[src/rtl/module_teclado_scan.sv]
// 4x4 keypad scanner: rotates an active-low column drive, debounces the first
// key seen and emits a single strobe with its code per press.
//
// state        | meaning
// SCAN         | rotate columns, sample rows at the end of each column slot
// DEBOUNCE     | column held, latched row pattern must stay stable
// VALID        | one cycle: load tecla_o and raise en_tecla_o
// WAIT_RELEASE | column held until rows read all-high long enough
module module_teclado_scan #(
    parameter int SCAN_COUNT     = 10_000,
    parameter int BITS_SCAN      = 14,
    parameter int DEBOUNCE_COUNT = 200_000,
    parameter int BITS_DEB       = 18
) (
    input  logic       clk_i,
    input  logic       rst_n_i,
    input  logic [3:0] row_i,
    output logic [3:0] col_o,
    output logic [3:0] tecla_o,
    output logic       en_tecla_o
);

    typedef enum logic [1:0] {
        SCAN         = 2'd0,
        DEBOUNCE     = 2'd1,
        VALID        = 2'd2,
        WAIT_RELEASE = 2'd3
    } state_t;

    localparam logic [BITS_SCAN-1:0] SCAN_LAST = BITS_SCAN'(SCAN_COUNT - 1);
    localparam logic [BITS_DEB-1:0]  DEB_LAST  = BITS_DEB'(DEBOUNCE_COUNT - 1);

    state_t               state;
    logic [3:0]           row_meta;
    logic [3:0]           rows;
    logic [BITS_SCAN-1:0] scan_cnt;
    logic [BITS_DEB-1:0]  deb_cnt;
    logic [1:0]           col_idx;
    logic [1:0]           row_idx;
    logic [3:0]           row_lat;

    function automatic logic [3:0] col_drive(input logic [1:0] idx);
        case (idx)
            2'd0:    col_drive = 4'b1110;
            2'd1:    col_drive = 4'b1101;
            2'd2:    col_drive = 4'b1011;
            default: col_drive = 4'b0111;
        endcase
    endfunction

    // Lowest-index low row wins when several rows are pulled down.
    function automatic logic [1:0] low_row(input logic [3:0] r);
        if (!r[0])      low_row = 2'd0;
        else if (!r[1]) low_row = 2'd1;
        else if (!r[2]) low_row = 2'd2;
        else            low_row = 2'd3;
    endfunction

    function automatic logic [3:0] key_code(input logic [1:0] r, input logic [1:0] c);
        case ({r, c})
            4'h0: key_code = 4'h1;  4'h1: key_code = 4'h2;
            4'h2: key_code = 4'h3;  4'h3: key_code = 4'hA;
            4'h4: key_code = 4'h4;  4'h5: key_code = 4'h5;
            4'h6: key_code = 4'h6;  4'h7: key_code = 4'hB;
            4'h8: key_code = 4'h7;  4'h9: key_code = 4'h8;
            4'hA: key_code = 4'h9;  4'hB: key_code = 4'hC;
            4'hC: key_code = 4'hF;  4'hD: key_code = 4'h0;
            4'hE: key_code = 4'hE;  default: key_code = 4'hD;
        endcase
    endfunction

    always_ff @(posedge clk_i or negedge rst_n_i) begin
        if (!rst_n_i) begin
            row_meta <= 4'hF;
            rows     <= 4'hF;
        end else begin
            row_meta <= row_i;
            rows     <= row_meta;
        end
    end

    always_ff @(posedge clk_i or negedge rst_n_i) begin
        if (!rst_n_i) begin
            state      <= SCAN;
            scan_cnt   <= '0;
            deb_cnt    <= '0;
            col_idx    <= 2'd0;
            col_o      <= 4'b1110;
            row_idx    <= 2'd0;
            row_lat    <= 4'hF;
            tecla_o    <= 4'h0;
            en_tecla_o <= 1'b0;
        end else begin
            en_tecla_o <= 1'b0;
            case (state)
                SCAN: begin
                    if (scan_cnt == SCAN_LAST) begin
                        scan_cnt <= '0;
                        if (rows != 4'hF) begin
                            row_lat <= rows;
                            row_idx <= low_row(rows);
                            deb_cnt <= '0;
                            state   <= DEBOUNCE;
                        end else begin
                            col_idx <= col_idx + 2'd1;
                            col_o   <= col_drive(col_idx + 2'd1);
                        end
                    end else begin
                        scan_cnt <= scan_cnt + 1'b1;
                    end
                end
                DEBOUNCE: begin
                    if (rows != row_lat) begin
                        scan_cnt <= '0;
                        col_idx  <= col_idx + 2'd1;
                        col_o    <= col_drive(col_idx + 2'd1);
                        state    <= SCAN;
                    end else if (deb_cnt == DEB_LAST) begin
                        deb_cnt <= '0;
                        state   <= VALID;
                    end else begin
                        deb_cnt <= deb_cnt + 1'b1;
                    end
                end
                VALID: begin
                    tecla_o    <= key_code(row_idx, col_idx);
                    en_tecla_o <= 1'b1;
                    deb_cnt    <= '0;
                    state      <= WAIT_RELEASE;
                end
                default: begin
                    // Any low row restarts the release window.
                    if (rows != 4'hF) begin
                        deb_cnt <= '0;
                    end else if (deb_cnt == DEB_LAST) begin
                        deb_cnt  <= '0;
                        scan_cnt <= '0;
                        col_idx  <= col_idx + 2'd1;
                        col_o    <= col_drive(col_idx + 2'd1);
                        state    <= SCAN;
                    end else begin
                        deb_cnt <= deb_cnt + 1'b1;
                    end
                end
            endcase
        end
    end

endmodule

[config.mk]
export PLATFORM = ihp-sg13g2
export DESIGN_NAME = module_teclado_scan
export DESIGN_NICKNAME = d
export VERILOG_FILES = /design/src/rtl/module_teclado_scan.sv
export SDC_FILE = /design/constraint.sdc
export NUM_CORES = 1
export LEC_CHECK = 0
export ABC_AREA = 1
export CAP_MARGIN = 20
export CORE_MARGIN = 30
export CORE_UTILIZATION = 50
export CTS_CLUSTER_SIZE = 6
export DETAILED_ROUTE_END_ITERATION = 16
export DONT_BUFFER_PORTS = 1
export PLACE_DENSITY_LB_ADDON = 0.12
export SLEW_MARGIN = 10
export SYNTH_ARGS = -nofsm -noshare
export SYNTH_HDL_FRONTEND = slang
export SYNTH_SLANG_ARGS = --single-unit
[constraint.sdc]
create_clock -name clk_i -period 1.6 [get_ports clk_i]
set_clock_uncertainty 0.2 [all_clocks]
set_input_delay 0.16 -clock clk_i [delete_from_list [all_inputs] [get_ports clk_i]]
set_output_delay 0.16 -clock clk_i [all_outputs]
set_load 0.02 [all_outputs]
=== Yosys cells after proc, flatten, opt, wreduce, memory -nomap -nowiden ===
Memory sizes are Yosys's and may differ from the RTL's. A register that Yosys moved wholly into a read port is not among the register bits.
Index checks and enable logic that the tools add are counted.
W data, S select, Z words.

* RAM bits: 0
* Bits of input ports: 6
* Latch bits: 0
* Memories: 1
* ROM bits: 64
* Word-level logic and storage cells: 77
* Output and inout port bits: 9
* Register bits after elaboration: 55

* $mul: 0
* Shift operators: 0
* Reduce and logical (&&, ||, !) cells: 10
* Magnitude comparators: 0
* Multiplexer cells: 35
* Divide/modulo/power cells: 0
* $add $sub $neg: 3
* Bitwise operators: 1
* Eq/ne operators: 17

{| class="wikitable"
|+ Memory list
! memory !! words !! width !! rd ports !! clocked after Yosys merged registers in !! wr ports !! line !! RTL
|-
| (no name shown) || 16 || 4 || 1 || 1 || 0 || 60 || <nowiki>case ({r, c})</nowiki>
|}

{| class="wikitable"
|+ Operators with widths
! cell !! count
|-
| $mux W18 || 5
|-
| $mux W14 || 4
|-
| $pmux W18 S3 || 1
|-
| $pmux W14 S3 || 1
|-
| $mux W2 || 13
|-
| $pmux W4 S3 || 2
|-
| $mux W4 || 5
|-
| $add A18 B1 Y18 const B || 1
|-
| $eq A18 B18 Y1 const B || 1
|-
| $add A14 B1 Y14 const B || 1
|-
| $eq A14 B14 Y1 const B || 1
|-
| $pmux W2 S3 || 2
|-
| $ne A2 B2 Y1 const B || 5
|-
| $reduce_and A3 Y1 || 2
|-
| $reduce_and A6 Y1 || 1
|-
| $reduce_and A5 Y1 || 1
|-
| $eq A2 B1 Y1 const B || 2
|-
| $eq A2 B2 Y1 const B || 2
|-
| $logic_not A2 Y1 || 2
|-
| $ne A4 B1 Y1 const B || 1
|-
| $ne A4 B4 Y1 || 1
|-
| $ne A4 B4 Y1 const B || 1
|-
| $reduce_and A4 Y1 || 1
|-
| $reduce_bool A4 Y1 || 1
|-
| 8 further kinds || 9
|}

=== Longest topological paths before layout ===
Gate-level depths: netlist of run 1.

* Depth after elaboration: 6
* Gate-level depth with buffers: 13
* Gate-level depth less buffers: 12

=== Worst setup path after synthesis of run 1 ===
Ideal clock, no wire load.

* Path type: reg2reg
* From: register scan_cnt[0]
* To: register deb_cnt[9]
* Stages on the path, launching flop included: 11
* Data arrival time: 1.134 ns
* Path slack: 0.140 ns
* Required time: 1.275 ns
* Library setup time: 0.125 ns
* Clock period less this slack: 1.460 ns
* Path buffers: 1
* Cell sequence: dfrbpq_1 > nand3_1 > nor2_2 > nand4_1 > nand2_2 > nand2b_2 > buf_8 > nor2b_2 > and2_1 > nor2_1 > nor3_2

* Longest elaborated chain between the ends: 3

{| class="wikitable"
|+ RTL lines
! item !! line !! RTL
|-
| start, declared || 36 || <nowiki>logic [BITS_SCAN-1:0] scan_cnt;</nowiki>
|-
| start signal, assigned || 109 || <nowiki>scan_cnt <= scan_cnt + 1'b1;</nowiki>
|-
| $eq A14 B14 Y1 || 97 || <nowiki>if (scan_cnt == SCAN_LAST) begin</nowiki>
|-
| $ne A2 B2 Y1 (no line) || -- ||
|-
| $reduce_and A3 Y1 (no line) || -- ||
|-
| end signal, assigned || 122 || <nowiki>deb_cnt <= deb_cnt + 1'b1;</nowiki>
|-
| end signal, assigned || 142 || <nowiki>deb_cnt <= deb_cnt + 1'b1;</nowiki>
|-
| end, declared || 37 || <nowiki>logic [BITS_DEB-1:0] deb_cnt;</nowiki>
|}

Every way passes these cells.
A chain may end at the register's enable or synchronous reset.

=== Worst setup path in the final report of run 1 ===
* From: register deb_cnt[0]
* To: register scan_cnt[1]

* Longest elaborated chain between the ends: 3

{| class="wikitable"
|+ RTL lines
! item !! line !! RTL
|-
| $eq A18 B18 Y1 || 135 || <nowiki>end else if (deb_cnt == DEB_LAST) begin</nowiki>
|-
| $reduce_bool A3 Y1 (no line) || -- ||
|-
| $reduce_and A4 Y1 (no line) || -- ||
|}

Every way passes these cells.

==> results of run 1 <==
==> flip-flops by register name, summed over array words and instances, names as in the netlist <==
register / flops
col_idx: 2
col_o: 4
deb_cnt: 18
en_tecla_o: 1
row_idx: 2
row_lat: 4
row_meta: 4
rows: 4
scan_cnt: 14
state: 2
tecla_o: 4
==> synth_stat cells (5+ instances only) <==
library cell,instances,area share [%]
nor2_2,6,1.3
xnor2_1,6,1.7
nand2b_1,5,0.87
nand2_1,38,5.3
nand4_1,7,1.5
nor2_1,38,5.3
a22oi_1,6,1.2
a21oi_1,29,5.0
nor3_1,13,2.3
nand3_1,15,2.6
nand2_2,5,1.0
inv_1,55,5.7
nor3_2,5,1.6
o21ai_1,24,4.2
dfrbpq_1,59,55
==> final cells by class <==
class	count	share of cell area, %
multi-input combinational	212	32.6
clock buffer	17	6.35
clock inverter	5	0.441
inverter	58	5.38
sequential	59	46.9
timing repair buffer	48	8.32
==> repair_timing <==
action                                  CTS  global route
setup buffers                             0            18
gates resized for setup                   0            18
hold endpoints to repair                 67            59
hold buffers                              8             2
endpoints found under the setup margin    0            23
==> path summary, 6_finish.rpt <==
path                                            to               startpoint  slack [ns]
hold reg to reg            deb_cnt[17]$_DFFE_PN0P_  deb_cnt[17]$_DFFE_PN0P_        0.09
hold / removal               row_meta[3]$_DFF_PN1_                 row_i[3]        0.03
min in group asynchronous    row_meta[2]$_DFF_PN1_                  rst_n_i        0.31
max in group asynchronous   deb_cnt[8]$_DFFE_PN0P_                  rst_n_i        0.84
setup reg to reg           scan_cnt[1]$_DFFE_PN0P_   deb_cnt[0]$_DFFE_PN0P_        0.05
setup / recovery           scan_cnt[1]$_DFFE_PN0P_   deb_cnt[0]$_DFFE_PN0P_        0.05
==> power groups by stage <==
stage / clock [W] / sequential, W / combinational [W]
finish: 0.00118 / 0.00199 / 0.0000424
global route: 0.00126 / 0.00199 / 0.0000462
CTS: 0.00120 / 0.00199 / 0.0000177
detailed placement: 0 / 0.00201 / 0.00000609
floorplan: 0 / 0.00201 / 0.00000496
global placement: 0 / 0.00201 / 0.00000580
==> stage by stage <==
step	hold slack [ns]	setup TNS, ns	area (µm²)	instances
after floorplan	-0.0164	0	5220	331
after global placement	-0.0157	0	5350	349
after detailed placement	-0.0158	0	5350	349
after CTS	-0.232	0	5900	379
after global routing	0.00226	-0.166	6170	399
final	0.0340	0	6170	399
==> metal layers <==
layer   up-vias  GRT usage [%]  share of wire (%)
Metal1     1256              -                  -
Metal2     1024           10.4                 53
Metal3       37           7.17                 44
Metal4        0         0.0687                2.9
Metal5        -              0                  0
==> cells by family after synthesis <==
family / share of synthesized area [%]
xor gates and xnor gates: 2.22
and+or+nand+nor: 23.6
DFF: 55.4
muxes: 0.695
buffers and inverters: 7.12
AOI/OAI and AO/OA: 11.0
==> results.ini, run 1 <==
[placed_design]
dp_hpwl_mm=5.56
globalplace.congestion=0.491
post-place-ws_ns=0.0346
io_buffers=0

[setup_path]
critPathKind=reg -> reg
cpMostUsedCell=nor2_2
path_cells=nand3_1 > nor2_2 > nand2_2 > nor2_2 > inv_4 > nor2_2 > nor2_2 > nor2_2 > nand2_2 > buf_4 > a21oi_1 > o21ai_1
cp_data_arrival_time_ns=1.57
cp_top_family=simple AND/OR/NAND/NOR gates
cp_num_cells=12
endpoint_kind=flip-flop
critical_path_buf_inv_count=2
critPathMaxFanout=7
crit_slowest_cell=dfrbpq_2
slowest_delay_ns=0.19
worst-r2r-cell-count=12
crit_path_start_kind=flip-flop
crit_required_ns=1.61

[power_and_ir_drop]
p_comb_share_pct=1.3
internal-power_w=0.00277
p_sw_share_pct=13.8
total_power_w=0.00321
peakVddDrop_mv=5.74
p_seq_share_pct=62.0
clkPwrFrac_pct=36.7
leakage_nw=276
p_switching_w=0.000442
power-per-cell-area_nw_per_um2=520

[grt]
groute.usage.overall_pct=4.33
grt_pass1_vias=2284
grt_max_degree=60
grt_overflow_total=0
grt_pass1_wl_mm=12.8
antenna_found_initial=0

[drt]
wl_per_cell_um=20.7
totalWireLength_mm=8.26
drt-initial-drc-count=132
ant_nets=0
post-route-drc-count=0
drt_first_pass_iters=4
metal2_length_mm=4.35
wl_metal3_mm=3.67
wl_metal4_um=239
vias=2317
avgViaCountPerCell=5.81

[cts]
numCtsBuffers=17
cts_sinks=59
clk_latency_ns=0.33
clockBufferDepth=2
clk_pin_slew_ns=0.03
htree_levels=4
clockRootBuffer=buf_4
cts_tree=done

[finish]
fin_util_pct=61.7
regArea_um2=2890
drive_above_1_share_pct=15.3
finish.net_count=402
diodes=0
mostFrequentLayoutCells=inv_1, dfrbpq_1, nand2_1, nor2_1, buf_1
final_common_cell=inv_1
multiInputGateArea_um2=2010
fillerInstances=510
syn2layout_area_growth_pct=18.1

[flow_run]
cap_violations=0

[synthesis]
avgSynthCellArea_um2=15.8
syn_nets=337
ys.warnings.count=1
ys_seq_elements=59
synthCells=331
synth.cell_area_um2=5220
yosysSeqAreaShare_pct=55.4
synthDistinctLibCells=28
ys.flop_type=dfrbpq_1

[hold_path]
hp-class=in -> reg
min_path_cells=2

[sta]
drv_fanout=2
fin_crit_ns=1.55
hold_viol_final=0
slew-limit-headroom_pct=92.4
setup_ws_ns=0.0493
fmax_mhz=645
setup_violations=0
worst_pin_slew_ns=0.191
rsz0062_at_grt=yes
slew_violations=0
finalCritPeriodShare_pct=96.9

[outcome]
status=complete, but fails checks
violations=fanout limit

[die]
die_y_um=162
die_w_um=162
rows=26
initial_core_util_pct=52.2
nWellTaps=0
dieArea_um2=26300
core_area_um2=10000
io_pins=15

Note: power is estimated with default switching activity, not from simulation.
==> inputs of run 2 (changes only) <==
BUFFER_PORTS_ARGS = -buffer_cell sg13g2_buf_2   (was not set)
DONT_BUFFER_PORTS = not set   (was 1)
==> run 2 against run 1 <==
Against the previous run:
- the flow still finishes with violations (fanout limit)
- sequential power hardly changed
- die area unchanged
- first-iteration DRC count is 14% lower
- via count increased by 3.8%
- core utilization grew 1.3 points
- sequential share of layout area is 0.97 points lower
- critical path type unchanged
- critical endpoint is now deb_cnt[7]$_DFFE_PN0P_
- largest power group unchanged
- highest routed layer unchanged
==> results.ini, run 2 (synthesized netlist as in run 1, its figures left out) <==
[power_and_ir_drop]
p_comb_share_pct=1.4
leakage_nw=267
p_switching_w=0.000453
p_seq_share_pct=61.8
internal-power_w=0.00277
power-per-cell-area_nw_per_um2=511
peakVddDrop_mv=4.01
clkPwrFrac_pct=36.8
p_sw_share_pct=14.1

[grt]
grt_pass1_vias=2389
groute.usage.overall_pct=4.45
antenna_found_initial=0
grt_max_degree=17
grt_pass1_wl_mm=13.2
grt_overflow_total=0
use_metal3_pct=7.29
grt_busiest_layer=Metal2
use_metal2_pct=10.9
grtUsagemetal4_pct=0

[sta]
slew-limit-headroom_pct=90.2
tns_ns=0
finalCritPeriodShare_pct=94.9
hold_viol_final=0
rsz0062_at_grt=yes
worst_pin_slew_ns=0.246
slew_violations=0
setup_violations=0
fmax_mhz=659
fin_crit_ns=1.52
drv_fanout=1

[setup_path]
crit_path_start_kind=flip-flop
critPathKind=reg -> reg
critPathMaxFanout=4
crit_required_ns=1.60
cp_data_arrival_time_ns=1.52
endpoint_kind=flip-flop

[cts]
clockBufferDepth=2
clk_pin_slew_ns=0.03
clk_latency_ns=0.33
cts_sinks=59
cts_tree=done
numCtsBuffers=17
htree_levels=4
clockRootBuffer=buf_4

[die]
core_area_um2=10000
die_w_um=162
rows=26
dieArea_um2=26300
initial_core_util_pct=52.2
nWellTaps=0
io_pins=15
die_y_um=162

[finish]
diodes=0
regArea_um2=2900
multiInputGateArea_um2=2000
largest_registers=deb_cnt (18), scan_cnt (14)
finish.net_count=424
final_common_cell=inv_1
drive_above_1_share_pct=17.8
largest-register=deb_cnt
mostFrequentLayoutCells=inv_1, dfrbpq_1, buf_1, nand2_1, nor2_1
fillerInstances=529
fin_util_pct=63.0
largest_register_ffs=18
syn2layout_area_growth_pct=20.7

[drt]
wl_metal3_mm=3.80
drt_first_pass_iters=4
metal2_length_mm=4.25
ant_nets=0
wl_per_cell_um=19.6
avgViaCountPerCell=5.71
drt-initial-drc-count=114
post-route-drc-count=0
vias=2406
totalWireLength_mm=8.24
wl_metal4_um=190

[outcome]
status=complete, but fails checks
violations=fanout limit

[placed_design]
io_buffers=14
dp_hpwl_mm=5.97
globalplace.congestion=0.495

[flow_run]
cap_violations=0

[hold_path]
hp-class=reg -> reg

[run 2: routing by layer]
layer / vias to the layer above / share of wire (%)
Metal3: 36 / 46
Metal1: 1310 / -
Metal5: - / 0
Metal4: 0 / 2.3
Metal2: 1060 / 52
[run 2: layout make-up]
type	instances	share of cell area, %
multi-input combinational	212	31.8
clock inverter	5	0.432
clock buffer	17	6.22
timing repair buffer	70	10.4
sequential	59	45.9
inverter	58	5.21
[run 2: repair_timing]
action	4_1_cts	5_1_grt
gates resized for setup	0	17
hold endpoints to repair	17	0
setup buffers	2	10
endpoints found under the setup margin	2	32
pin swaps	1	8
hold buffers	8	0
[run 2: final timing paths]
check | startpoint | endpoint | slack (ns) | cells after the start
max reg2reg | scan_cnt[5]$_DFFE_PN0P_ | deb_cnt[7]$_DFFE_PN0P_ | 0.08 | 10
min reg2reg | row_meta[1]$_DFF_PN1_ | rows[1]$_DFF_PN1_ | 0.001 | 0
min | row_meta[1]$_DFF_PN1_ | rows[1]$_DFF_PN1_ | 0.001 | 0
min in group asynchronous | rst_n_i | row_meta[1]$_DFF_PN1_ | 0.22 | 2
max in group asynchronous | rst_n_i | deb_cnt[4]$_DFFE_PN0P_ | 0.54 | 4
max | scan_cnt[5]$_DFFE_PN0P_ | deb_cnt[7]$_DFFE_PN0P_ | 0.08 | 10
[run 2: through the flow]
stage                     hold WS, ns  std cells  setup slack, ns  cell area, µm²  total power [W]
after floorplan               -0.0164        331            0.140            5220          0.00201
after global placement        -0.0148        379           0.0610            5600          0.00204
after detailed placement      -0.0141        379          -0.0363            5600          0.00204
after CTS                     0.00216        411          0.00402            6170          0.00325
after global routing          0.00830        421          -0.0367            6300          0.00331
final                         0.00112        421           0.0817            6300          0.00322
[run 2: power by group through the flow]
stage / Sequential, W / Combinational, W / Clock (W)
floorplan: 0.00201 / 0.00000496 / 0
global placement: 0.00201 / 0.0000344 / 0
finish: 0.00199 / 0.0000458 / 0.00119
global route: 0.00199 / 0.0000497 / 0.00127
detailed placement: 0.00201 / 0.0000350 / 0
CTS: 0.00199 / 0.0000466 / 0.00121
[run 2: critical path, cell delays in order, from the launching register on]
cell and delay, ns:
dfrbpq_1 0.19, inv_1 0.07, nand2_1 0.08, nor3_2 0.12
nand4_1 0.17, nand2_2 0.07, nand2b_2 0.08, buf_1 0.11
nor3_1 0.16, nor2_1 0.07, nor3_1 0.07
